==> config.mk <==
export PLATFORM = ihp-sg13g2
export DESIGN_NAME = ifetch_pc_unit
export DESIGN_NICKNAME = d
export VERILOG_FILES = /design/src/rtl/ifetch_pc_unit.sv
export SDC_FILE = /design/constraint.sdc
export NUM_CORES = 1
export LEC_CHECK = 0
export ABC_CLOCK_PERIOD_IN_PS = 2990
export BUFFER_PORTS_ARGS = -buffer_cell sg13g2_buf_2
export CAP_MARGIN = 30
export CORE_MARGIN = 17
export CORE_UTILIZATION = 31
export CTS_CLUSTER_DIAMETER = 40
export DETAILED_ROUTE_END_ITERATION = 8
export PLACE_DENSITY = 0.61
export REMOVE_ABC_BUFFERS = 1
export SETUP_SLACK_MARGIN = 0.5
export SYNTH_ARGS = -nofsm -noshare
export SYNTH_HDL_FRONTEND = slang
export SYNTH_SLANG_ARGS = --single-unit
export TNS_END_PERCENT = 100
==> constraint.sdc <==
create_clock -name clk -period 2.99 [get_ports clk]
set_input_delay 0.4485 -clock clk [delete_from_list [all_inputs] [get_ports clk]]
set_output_delay 0.4485 -clock clk [all_outputs]
set_load 0.1 [all_outputs]
==> src/rtl/ifetch_pc_unit.sv <==
// ifetch_pc_unit: KGP-RISC PC register, imem fetch handshake, next-PC selection and link write.
module ifetch_pc_unit #(
  parameter logic [31:0] RESET_PC = 32'h0000_0000,
  parameter int unsigned PC_STEP  = 4
) (
  input  logic        clk,
  input  logic        rst,
  output logic        imem_req,
  output logic [31:0] imem_addr,
  input  logic        imem_valid,
  input  logic [31:0] imem_rdata,
  output logic        instr_valid,
  output logic [31:0] instr,
  output logic [4:0]  opcode,
  output logic [4:0]  funccode,
  input  logic        ex_done,
  input  logic [2:0]  branch,
  input  logic        brLink,
  input  logic [31:0] rs_val,
  input  logic        flag_carry,
  input  logic        halt,
  output logic [31:0] pc,
  output logic        link_we,
  output logic [31:0] link_addr,
  output logic [31:0] instr_count,
  output logic        halted
);
  typedef enum logic [1:0] {S_FETCH, S_ISSUE, S_HALT} state_t;
  state_t      state_q, state_d;
  logic [31:0] pc_q, pc_d, instr_q, instr_d, cnt_q, cnt_d, next_pc, target;
  logic        arm_q, arm_d, wait_q, wait_d, accept, retire, br2_taken, br3_taken, taken;
  assign imem_req    = state_q == S_FETCH && arm_q;
  assign imem_addr   = pc_q;
  assign instr_valid = state_q == S_ISSUE;
  assign halted      = state_q == S_HALT;
  assign instr       = instr_q;
  assign opcode      = instr_q[31:27];
  assign funccode    = instr_q[4:0];
  assign pc          = pc_q;
  assign instr_count = cnt_q;
  assign link_addr   = pc_q + 32'(PC_STEP);
  assign retire      = state_q == S_ISSUE && ex_done;
  assign link_we     = retire && brLink;
  // wait_q keeps a response from being taken in the first cycle the request is up
  assign accept      = imem_req && wait_q && imem_valid;
  always_comb begin
    br2_taken = !funccode[2] && (!funccode[1] || (funccode[0] ^ flag_carry));
    br3_taken = funccode[1:0] == 2'b00 ? rs_val[31] :
                funccode[1:0] == 2'b01 ? rs_val == 32'd0 :
                funccode[1:0] == 2'b10 ? rs_val != 32'd0 : 1'b0;
    taken     = branch == 3'b001 || (branch == 3'b010 && br2_taken) || (branch == 3'b100 && br3_taken);
    target    = (branch == 3'b001 ? rs_val : {5'b0, instr_q[26:0]}) & ~32'd3;
    next_pc   = taken ? target : link_addr;
    arm_d     = 1'b1;
    wait_d    = imem_req && !accept;
    instr_d   = accept ? imem_rdata : instr_q;
    pc_d      = retire ? next_pc : pc_q;
    cnt_d     = cnt_q + 32'(retire);
    state_d   = accept ? S_ISSUE : retire ? (halt ? S_HALT : S_FETCH) : state_q;
  end
  always_ff @(posedge clk or negedge rst) begin
    if (!rst) begin
      state_q <= S_FETCH;
      pc_q    <= RESET_PC;
      instr_q <= 32'd0;
      cnt_q   <= 32'd0;
      arm_q   <= 1'b0;
      wait_q  <= 1'b0;
    end else begin
      state_q <= state_d;
      pc_q    <= pc_d;
      instr_q <= instr_d;
      cnt_q   <= cnt_d;
      arm_q   <= arm_d;
      wait_q  <= wait_d;
    end
  end
endmodule

After elaboration in Yosys (flattened, before gate mapping). Cells that the tools add are included.

Register bits after elaboration: 100. Bits of input ports: 74. Output and inout port bits: 174. Word-level logic and storage cells: 44.

Add/sub/neg operators: 2. Equality and inequality tests: 7. Multiplexer cells: 8. Bitwise operators: 1. Reduce and logical (&&, ||, !) cells: 20.

Operator list (count): 32-bit 2-to-1 mux (2); 32-bit by 1-bit adder with 32-bit output (1); 32-bit by 3-bit adder with 32-bit output, second input constant (1); 32-bit logical NOT (1); 32-bit nonzero test (1); 1-bit logical AND (9); 2-bit 2-to-1 mux (3); 2-bit by 1-bit equality test with 1-bit output, second input constant (2); 2-bit equality test, second input constant (2); 2-bit logical NOT (2); 3-bit by 1-bit equality test with 1-bit output, second input constant (1); 3-bit by 2-bit equality test with 1-bit output, second input constant (1); 3-bit equality test, second input constant (1); 1-bit logical NOT (3); 1-bit logical OR (3); 1-bit 2-to-1 mux (3); 2-bit nonzero test (1); 1-bit XOR (1).

Longest topological paths before layout. Gate-level depths: netlist of run 1.

Depth after elaboration: 7. Depth in mapped cells: 10. Mapped depth without buffers: 6.

Least setup slack after synthesis of run 1. Ideal clock, no wire load.

Path type: reg2out. From: register pc_q[2], in the netlist imem_addr[2]. To: output port link_addr[31]. Data arrival time: 2.184 ns. Data required time: 2.542 ns. Slack: 0.357 ns. Cell stages (with the launch flop): 10. Buffers on the path: 4. Cell sequence: dfrbpq_1 > buf_8 > nand4_1 > buf_1 > or3_1 > buf_1 > or4_1 > buf_1 > or2_1 > xnor2_1.

Cells in the longest elaborated chain, start to end: 1.

Ends and longest elaborated chain: from (decl) (line 30) `logic [31:0] pc_q, pc_d, instr_q, instr_d, cnt_q, cnt_d, next_pc, target;`; from (signal assigned) (line 71) `pc_q <= pc_d;`; 32-bit by 3-bit adder with 32-bit output (line 41) `assign link_addr = pc_q + 32'(PC_STEP);`; to (decl) (line 24) `output logic [31:0] link_addr,`.

Every way passes these cells.

Worst setup path in the final report of run 1.
From: register pc_q[13], in the netlist imem_addr[13]. To: output port link_addr[29].

The elaborated chain is that of the path after synthesis.

==> impl_metrics.csv, run 1 <==
group,metric,value,unit
floorplanning,dieWidth,216.4,um
route,vias,4959,
pwr,comb_power_share,0.468,
layout,fillerInstances,2013,
worst_setup_path,crit_type,"flip-flop to output pin",
sta,post-route-period-util,0.7709,
pwr,power.density,514.1,nW/um^2
placement,hpwl,22340,um
floorplanning,nWellTaps,0,
logic_synthesis,yosys.area.top_type,"dfrbpq_1",
sta,clock_skew,6.711,ps
clock_tree,cts_sinks,98,
worst_setup_path,startpoint_type,"flip-flop",
worst_setup_path,r2r_cells,9,
sta,drv_slew,0,
logic_synthesis,syn_area,10310,um^2
route,routedWlPerCell,31.59,um
worst_setup_path,cp-end-kind,"output pin",
route,drtAntennaViolNets,0,
clock_tree,clockRootBuffer,"buf_8",
clock_tree,cts_buffer_depth,2,
floorplanning,start_util,0.3191,
floorplanning,die_area,46830,um^2
global_route,gr-total-overflow,0,
route,wl_metal2,14600,um
placement,gp_congestion,0.5932,
sta,setup_viol,0,
layout,drive_above_1_share,0.3197,
floorplanning,coreArea,32320,um^2
route,wl_metal4,471,um
flow_run,drv_cap,0,
clock_tree,cts_buffers,17,
route,drtIter0Drc,211,
pwr,swShare,0.4663,
layout,nNetsFinal,916,
pwr,p_clk_frac,0.181,
logic_synthesis,yosys_warnings,1,
worst_setup_path,crit_arrival,1860,ps
logic_synthesis,yosysTopAreaCellShare,0.4655,
pwr,p_int,3.632,mW
outcome,status,"complete, but fails checks",
floorplanning,ios,248,
clock_tree,cts-htree-levels,4,
floorplanning,fp.dieH,216.4,um
floorplanning,rows,47,
sta,fin_crit,2305,ps
pwr,totalPowerFinal,6.809,mW
pwr,power.switching,3.175,mW
route,drt_wl_total,26980,um
logic_synthesis,ys.flop_type,"dfrbpq_1",
global_route,track_usage,0.07558,
logic_synthesis,yosys-top-cells-area,"dfrbpq_1 (47%), mux2_1 (12%), xnor2_1 (6.9%)",
clock_tree,cts-hold-fix-buffers,0,
global_route,grt_antenna_before_repair,0,
route,dr.pass1.iters,4,
route,metal3_length,11900,um
global_route,grt_max_degree,17,
sta,holdWs,271.4,ps
clock_tree,cts_tree,"built",
sta,fmax,433.9,MHz
logic_synthesis,synth.most_common_cell,"dfrbpq_1",
sta,rsz0062_at_grt,"no",
global_route,grt_pass1_wl,39810,um
sta,drv_fanout,1,
worst_setup_path,required,2540,ps
route,via_per_inst,5.807,
worst_setup_path,ff2ff_setup_slack,1190,ps
logic_synthesis,ys_types,32,
outcome,violations,"fanout limit",
global_route,grt_pass1_vias,5295,
min_path,min_path_type,"flip-flop to flip-flop",
placement,numPortBuffers,241,
sta,tightest_slew,469.0,ps
logic_synthesis,synth_cells,597,
clock_tree,insertion_delay,300,ps
logic_synthesis,ys_ff_latch,98,
pwr,peakVddDrop,6.821,mV
min_path,hold_depth,1,
sta,finalHoldViolations,0,
layout,syn2layout_area_growth,28.39,%
worst_setup_path,cp_max_fo,6,
logic_synthesis,yosysSeqAreaShare,0.4655,
layout,diodes,0,
route,drc_errors,0,
logic_synthesis,synth_common_cells,"dfrbpq_1 (98), buf_1 (77), mux2_1 (71), xnor2_1 (49), nand3_1 (39)",
pwr,p_leak,1270,nW
clock_tree,cts.clk_slew.worst_paths,30,ps
logic_synthesis,synth.avg_cell_area,17.28,um^2
sta,relSlewSlack,0.8130,
pwr,seqPwrFrac,0.351,
==> worst max-delay path, stage by stage (launching register included) <==
cell and delay [ps]:
dfrbpq_1 260, and3_1 180, nand3_1 290, nor4_1 360, a21oi_1 160, nand2b_1 110
buf_2 200
==> cell type report <==
cell class | instances | area (um^2) | share of cell area
Timing Repair Buffer | 306 | 2716 | 0.2051
Clock buffer | 17 | 749.3 | 0.05658
Sequential cell | 98 | 4801 | 0.3625
Multi-Input combinational cell | 386 | 4708 | 0.3555
Tie cell | 7 | 50.80 | 0.003836
Inverter | 26 | 141.5 | 0.01069
Clock inverter | 14 | 76.20 | 0.005754
==> cell usage in the layout, fill, tap and decap left out, drive strengths merged, types with 15 or more instances in the layout <==
| cell | Yosys | routed |
|---|---|---|
| mux2 | 71 | 71 |
| a22oi | 15 | 15 |
| nand2 | 32 | 32 |
| a21oi | 15 | 15 |
| xnor2 | 49 | 49 |
| dfrbpq | 98 | 98 |
| buf | 85 | 323 |
| nor2 | 21 | 21 |
| nor4 | 20 | 20 |
| nand3 | 39 | 39 |
| nand4 | 25 | 25 |
| inv | 26 | 40 |
==> routing by layer <==
metal,global-route usage,part of all wire,vias up
Metal5,0,0,-
Metal4,0,0.017,0
Metal3,0.1200,0.44,64
Metal2,0.1902,0.54,2282
Metal1,-,-,2613
==> worst paths after layout <==
| check | from | to |
|---|---|---|
| min | wait_q | wait_q |
| max reg2reg | instr[0] | imem_addr[27] |
| min reg2reg | wait_q | wait_q |
| max in group asynchronous | rst | instr[3] |
| max | imem_addr[13] | link_addr[29] |
| min in group asynchronous | rst | instr_count[31] |
==> stage by stage <==
stage	cell area [um^2]	setup WS (ps)	utilization	TNS (ps)	instances
6_report	13240	685.1	0.4098	0	854
5_1_grt	13240	532.9	0.4098	0	854
4_1_cts	13170	546.5	0.4076	0	851
3_5_place_dp	12260	141.6	0.3794	0	811
3_3_place_gp	12260	174.1	0.3794	0	811
2_1_floorplan	9691	-947.1	-	-27530	517
==> registers in the layout, summed over array words and instances (netlist names) <==
signal / count
instr: 32
arm_q: 1
instr_count: 32
state_q: 2
imem_addr: 30
wait_q: 1
==> power by group through the flow <==
stage / clock (mW) / sequential, mW / combinational [mW]
after CTS: 1.26 / 2.40 / 3.20
after global routing: 1.31 / 2.44 / 3.29
final: 1.23 / 2.39 / 3.19
after floorplan: 0 / 3.89 / 1.02
after detailed placement: 0 / 2.42 / 3.20
after global placement: 0 / 2.41 / 3.19
==> repair_timing <==
action                                  in CTS  in global routing
resized for setup                            0                  7
endpoints found under the setup margin      11                  8
pin swaps                                    6                  1
setup buffers                                9                  3
==> kinds of logic after synthesis <==
group / after synthesis / synth area share
AND/OR/NAND/NOR: 204 / 0.1930
buffers and inverters: 111 / 0.07775
flip-flops: 98 / 0.4655
multiplexers: 71 / 0.1249
XOR/XNOR: 60 / 0.08444
AO/OA/AOI/OAI: 51 / 0.05307
other: 2 / 0.001407
Power figures use the tool's default switching activity.
==> run 2, diff against run 1 <==
--- a/config.mk
+++ b/config.mk
@@ -5,7 +5,7 @@
 export SDC_FILE = /design/constraint.sdc
 export NUM_CORES = 1
 export LEC_CHECK = 0
-export ABC_CLOCK_PERIOD_IN_PS = 2990
+export ABC_CLOCK_PERIOD_IN_PS = 2200
 export BUFFER_PORTS_ARGS = -buffer_cell sg13g2_buf_2
 export CAP_MARGIN = 30
 export CORE_MARGIN = 17
==> constraint.sdc (replaced) <==
create_clock -name clk -period 2.2 [get_ports clk]
set_input_delay 0.33 -clock clk [delete_from_list [all_inputs] [get_ports clk]]
set_output_delay 0.33 -clock clk [all_outputs]
set_load 0.1 [all_outputs]
==> impl_metrics.csv, run 2 (synthesis results as in run 1) <==
group,metric,value,unit
pwr,p_int,5.292,mW
sta,rsz0062_at_grt,"yes",
layout,nNetsFinal,1071,
worst_setup_path,crit_type,"flip-flop to output pin",
sta,post-route-period-util,0.9348,
worst_setup_path,crit_chain,"and4_1 -> buf_1 -> buf_1 -> buf_1 -> buf_1 -> buf_1 -> buf_1 -> buf_1 -> buf_1 -> buf_1 -> and2_2 -> xor2_1 -> buf_8",
pwr,power.density,638.9,nW/um^2
floorplanning,fp.dieH,216.4,um
sta,drv_slew,0,
global_route,grt_max_degree,17,
route,drc_errors,0,
pwr,p_clk_frac,0.172,
clock_tree,insertion_delay,300,ps
route,dr.pass1.iters,4,
worst_setup_path,startpoint_type,"flip-flop",
pwr,comb_power_share,0.497,
worst_setup_path,cp_max_fo,4,
flow_run,drv_cap,0,
clock_tree,cts.clk_slew.worst_paths,30,ps
placement,numPortBuffers,241,
route,via_per_inst,5.685,
sta,clock_skew,4.673,ps
worst_setup_path,crit_arrival,1730,ps
worst_setup_path,cp_common_cell,"buf_1",
layout,final_cell_mix,"buf_2 (237), buf_1 (179), dfrbpq_1 (81)",
layout,fillerInstances,1905,
clock_tree,cts-htree-levels,4,
global_route,grt_antenna_before_repair,0,
worst_setup_path,cp_slowest_cell,"dfrbpq_2",
sta,setup_tns,0,ps
layout,drive_above_1_share,0.3409,
min_path,min_path_type,"primary input to flip-flop",
floorplanning,nWellTaps,0,
floorplanning,die_area,46830,um^2
clock_tree,cts-hold-fix-buffers,0,
route,vias,5736,
worst_setup_path,cp-end-kind,"output pin",
route,drtAntennaViolNets,0,
route,routedWlPerCell,29.82,um
sta,fin_crit,2057,ps
sta,fmax,486.2,MHz
placement,gp_congestion,0.5862,
sta,fin_ws,143.4,ps
floorplanning,coreArea,32320,um^2
pwr,power.switching,4.453,mW
global_route,grt_pass1_vias,5681,
worst_setup_path,slowest_delay,200,ps
layout,syn2layout_area_growth,47.90,%
floorplanning,rows,47,
layout,diodes,0,
pwr,seqPwrFrac,0.331,
sta,setup_viol,0,
sta,drv_fanout,1,
layout,seqCellArea,4832,um^2
worst_setup_path,required,1870,ps
global_route,grt_pass1_wl,42970,um
route,drtIter0Drc,327,
placement,place_inst,830,
placement,placement.setup.worst_slack,80.46,ps
clock_tree,clockRootBuffer,"buf_8",
clock_tree,cts_buffers,17,
clock_tree,cts_sinks,98,
route,drt_wl_total,30090,um
placement,hpwl,22680,um
clock_tree,cts_buffer_depth,2,
floorplanning,dieWidth,216.4,um
layout,multi_input_area,4826,um^2
global_route,gr-total-overflow,0,
layout,instances_no_fill,1009,
pwr,p_leak,1178,nW
pwr,peakVddDrop,10.04,mV
global_route,track_usage,0.08134,
layout,final_common_cell,"buf_2",
sta,tightest_slew,572.7,ps
pwr,totalPowerFinal,9.746,mW
floorplanning,ios,248,
clock_tree,cts_tree,"built",
sta,finalHoldViolations,0,
outcome,violations,"fanout limit",
sta,relSlewSlack,0.7716,
pwr,swShare,0.4569,
outcome,status,"complete, but fails checks",
floorplanning,start_util,0.3191,
## run 2: cell count changes in the layout (fill, tap and decap cells not counted), moves of 6 or more
cell | previous run | this run
dfrbpq_1 | 98 | 81
dfrbpq_2 | 0 | 17
nor4_1 | 14 | 8
buf_1 | 57 | 179
nor4_2 | 6 | 12
buf_8 | 1 | 36
## run 2: final cells by class
class / instances / area share
Inverter: 26 / 0.009634
Tie cell: 7 / 0.003330
Timing Repair Buffer: 461 / 0.2998
Clock inverter: 14 / 0.004995
Multi-Input combinational cell: 386 / 0.3164
Sequential cell: 98 / 0.3167
Clock buffer: 17 / 0.04912
## run 2: power by group through the flow
stage	registers (mW)	logic (mW)	clock network, mW
after floorplan	5.29	1.39	0
after global placement	3.27	4.45	0
after detailed placement	3.27	4.46	0
after CTS	3.23	4.73	1.71
after global routing	3.27	5.00	1.78
final	3.23	4.84	1.68
## run 2: worst max-delay path: cells and delay by family (launching register included)
kind / cells / cell delay (ps)
DFF: 1 / 200
xor gates and xnor gates: 1 / 140
and+or+nand+nor: 2 / 300
buffers and inverters: 10 / 790
## run 2: worst paths after layout
check	startpoint	end	slack, ps	depth (start not counted)
min in group asynchronous	rst	instr[20]	280	1
max in group asynchronous	rst	instr_count[9]	1360	3
setup reg to reg	imem_addr[3]	imem_addr[23]	170	17
hold reg to reg	wait_q	wait_q	270	1
setup / recovery	imem_addr[22]	link_addr[24]	140	13
hold / removal	imem_valid	wait_q	170	2
## run 2: per-stage QoR
step / hold WS [ps] / util / area, um^2
6_report: 171.5 / 0.4720 / 15260
5_1_grt: 146.0 / 0.4720 / 15260
4_1_cts: 150.0 / 0.4546 / 14690
3_5_place_dp: 268.4 / 0.3907 / 12630
3_3_place_gp: 261.4 / 0.3907 / 12630
2_1_floorplan: 248.6 / - / 9691
## run 2: what timing repair did
item / 4_1_cts / 5_1_grt
gates cloned: 0 / 0
pin swaps: 40 / 34
setup buffers: 97 / 51
setup endpoints to repair: 51 / 51
gates resized for setup: 88 / 27
## run 2: per-layer routing
metal	GRT usage	part of all wire	wire length (um)	vias to the layer above
Metal1	-	-	-	2921
Metal2	0.2074	0.53	16050	2609
Metal3	0.1243	0.42	12610	206
Metal4	0.003453	0.048	1430	0
Metal5	0	0	0	-
==> run 3, diff against run 2 <==
--- a/config.mk
+++ b/config.mk
@@ -5,6 +5,7 @@
 export SDC_FILE = /design/constraint.sdc
 export NUM_CORES = 1
 export LEC_CHECK = 0
+export ABC_AREA = 1
 export ABC_CLOCK_PERIOD_IN_PS = 2200
 export BUFFER_PORTS_ARGS = -buffer_cell sg13g2_buf_2
 export CAP_MARGIN = 30
@@ -12,7 +13,7 @@
 export CORE_UTILIZATION = 31
 export CTS_CLUSTER_DIAMETER = 40
 export DETAILED_ROUTE_END_ITERATION = 8
-export PLACE_DENSITY = 0.61
+export PLACE_DENSITY = 0.62
 export REMOVE_ABC_BUFFERS = 1
 export SETUP_SLACK_MARGIN = 0.5
 export SYNTH_ARGS = -nofsm -noshare
==> impl_metrics.csv, run 3 <==
group,metric,value,unit
sta,fmax,370.0,MHz
floorplanning,ios,248,
clock_tree,cts_buffer_depth,2,
outcome,violations,"fanout limit, setup timing",
layout,final_common_cell,"buf_2",
floorplanning,start_util,0.3167,
worst_setup_path,cp_max_fo,3,
logic_synthesis,ys.flop_type,"dfrbpq_1",
pwr,peakVddDrop,7.999,mV
global_route,grt_antenna_before_repair,0,
floorplanning,die_area,42970,um^2
worst_setup_path,startpoint_type,"flip-flop",
route,drt_wl_total,28060,um
clock_tree,cts-hold-fix-buffers,0,
layout,nNetsFinal,1109,
sta,post-route-period-util,1.228,
worst_setup_path,crit_arrival,2880,ps
layout,final_cell_mix,"buf_2 (253), buf_1 (207), dfrbpq_1 (95)",
worst_setup_path,slowest_delay,190,ps
sta,setup_viol,18,
sta,fin_ws,-502.4,ps
clock_tree,cts_sinks,98,
route,dr.pass1.iters,4,
layout,design_area,14760,um^2
logic_synthesis,yosysSeqAreaShare,0.5158,
logic_synthesis,ys_ff_latch,98,
clock_tree,cts_buffers,17,
logic_synthesis,synth_common_cells,"dfrbpq_1 (98), a21oi_1 (71), buf_1 (68), nand2_1 (67), inv_1 (52)",
sta,rsz0062_at_grt,"yes",
logic_synthesis,ys_types,29,
worst_setup_path,crit_type,"flip-flop to flip-flop",
global_route,gr-total-overflow,0,
outcome,status,"complete, but fails checks",
worst_setup_path,cp-end-kind,"flip-flop",
floorplanning,nWellTaps,0,
route,vias,5451,
logic_synthesis,synth.avg_cell_area,15.80,um^2
worst_setup_path,required,2370,ps
sta,clock_skew,3.797,ps
clock_tree,cts.clk_slew.worst_paths,30,ps
min_path,min_path_type,"primary input to flip-flop",
route,drc_errors,0,
logic_synthesis,synth_cells,589,
floorplanning,rows,45,
logic_synthesis,yosysTopAreaCellShare,0.5158,
route,via_per_inst,5.206,
worst_setup_path,cp_slowest_cell,"dfrbpq_1",
global_route,grt_max_degree,17,
placement,gp_congestion,0.6102,
route,drtIter0Drc,263,
floorplanning,dieWidth,207.3,um
global_route,grt_pass1_vias,5555,
placement,place_inst,854,
placement,numPortBuffers,241,
logic_synthesis,yosys-top-cells-area,"dfrbpq_1 (52%), a21oi_1 (6.9%), buf_1 (5.3%)",
sta,tightest_slew,359.5,ps
route,routedWlPerCell,26.80,um
layout,instances_no_fill,1047,
logic_synthesis,synth.most_common_cell,"dfrbpq_1",
clock_tree,insertion_delay,300,ps
layout,syn2layout_area_growth,58.54,%
logic_synthesis,yosys_warnings,1,
pwr,p_leak,1036,nW
layout,diodes,0,
pwr,power.density,777.4,nW/um^2
clock_tree,cts_tree,"built",
logic_synthesis,yosys.area.top_type,"dfrbpq_1",
sta,drv_fanout,1,
placement,hpwl,20970,um
layout,final_util,0.5020,
logic_synthesis,syn_area,9308,um^2
sta,relSlewSlack,0.8566,
clock_tree,cts-htree-levels,4,
global_route,track_usage,0.08410,
sta,drv_slew,0,
route,drtAntennaViolNets,0,
placement,placed_cell_area,12320,um^2
sta,fin_crit,2702,ps
floorplanning,fp.dieH,207.3,um
layout,drive_above_1_share,0.3486,
global_route,grt_pass1_wl,40360,um
clock_tree,clockRootBuffer,"buf_8",
worst_setup_path,cp_common_cell,"buf_1",
sta,finalHoldViolations,0,
floorplanning,coreArea,29390,um^2
flow_run,drv_cap,0,
-- run 3: changes by cell type after synthesis, sizes merged, moves of 12 or more --
| cell | before | now |
|---|---|---|
| a21oi | 15 | 72 |
| a22oi | 15 | 3 |
| buf | 85 | 69 |
| inv | 26 | 52 |
| mux2 | 71 | 21 |
| nand2 | 32 | 71 |
| nand3 | 39 | 12 |
| nand4 | 25 | 11 |
| nor2 | 21 | 42 |
| o21ai | 7 | 44 |
| xnor2 | 49 | 30 |
-- run 3: critical path, delay by kind of cell (launching register included) --
kind / cells / cell delay [ps]
buffers and inverters: 13 / 970
and+or+nand+nor: 12 / 1360
AOI/OAI and AO/OA: 1 / 70
DFF: 1 / 190
-- run 3: cells by family after synthesis --
| group | count (synthesis) | share of synthesized area |
|---|---|---|
| compound gates | 121 | 0.1199 |
| mux | 21 | 0.04094 |
| flops | 98 | 0.5158 |
| simple gates | 182 | 0.1682 |
| other cells | 2 | 0.001559 |
| buf+inv | 121 | 0.08499 |
| xor+xnor | 44 | 0.06862 |
-- run 3: path summary, 6_finish.rpt --
check | start | end | slack (ps) | depth (start not counted)
max in group asynchronous | rst | instr[1] | 1320 | 4
worst min-delay path | imem_rdata[11] | instr[11] | 210 | 3
worst max register to register | imem_addr[3] | imem_addr[30] | -500 | 26
min in group asynchronous | rst | imem_addr[11] | 300 | 1
worst min register to register | instr_count[31] | instr_count[31] | 290 | 1
worst max-delay path | imem_addr[3] | imem_addr[30] | -500 | 26
-- run 3: stage by stage --
| step | setup TNS, ps | hold slack (ps) | power, mW | worst slack (ps) |
|---|---|---|---|---|
| final | -4533 | 209.6 | 11.47 | -502.4 |
| after global placement | -31.70 | 279.8 | 9.476 | -17.18 |
| after global routing | -9059 | 188.2 | 11.84 | -712.1 |
| after detailed placement | -472.4 | 282.1 | 9.494 | -101.9 |
| after CTS | -2682 | 188.9 | 11.42 | -323.5 |
| after floorplan | -57290 | 276.0 | 7.755 | -1595 |
-- run 3: final cells by class --
cell class | count | area [um^2]
Fill cell | 1695 | 14640
Timing Repair Buffer | 491 | 4903
Sequential cell | 98 | 4806
Multi-Input combinational cell | 368 | 3859
Clock buffer | 17 | 749.3
Inverter | 52 | 312.1
Clock inverter | 14 | 76.20
Tie cell | 7 | 50.80
-- run 3: timing repair --
item / CTS / global route
setup endpoints to repair: 59 / 80
setup buffers: 141 / 21
hold endpoints to repair: 0 / 0
pin swaps: 20 / 24
resized for setup: 61 / 41
-- run 3: per-layer routing --
layer / vias up / wire [um] / global-route usage
Metal5: - / 0 / 0
Metal4: 0 / 426 / 0
Metal1: 2884 / - / -
Metal3: 92 / 13050 / 0.1400
Metal2: 2475 / 14580 / 0.2027
-- run 3: where the power goes --
part | switching [mW] | total, mW | internal (mW)
Combinational | 4.74 | 6.37 | 1.63
Clock | 0.578 | 1.69 | 1.11
Sequential | 0.330 | 3.41 | 3.08
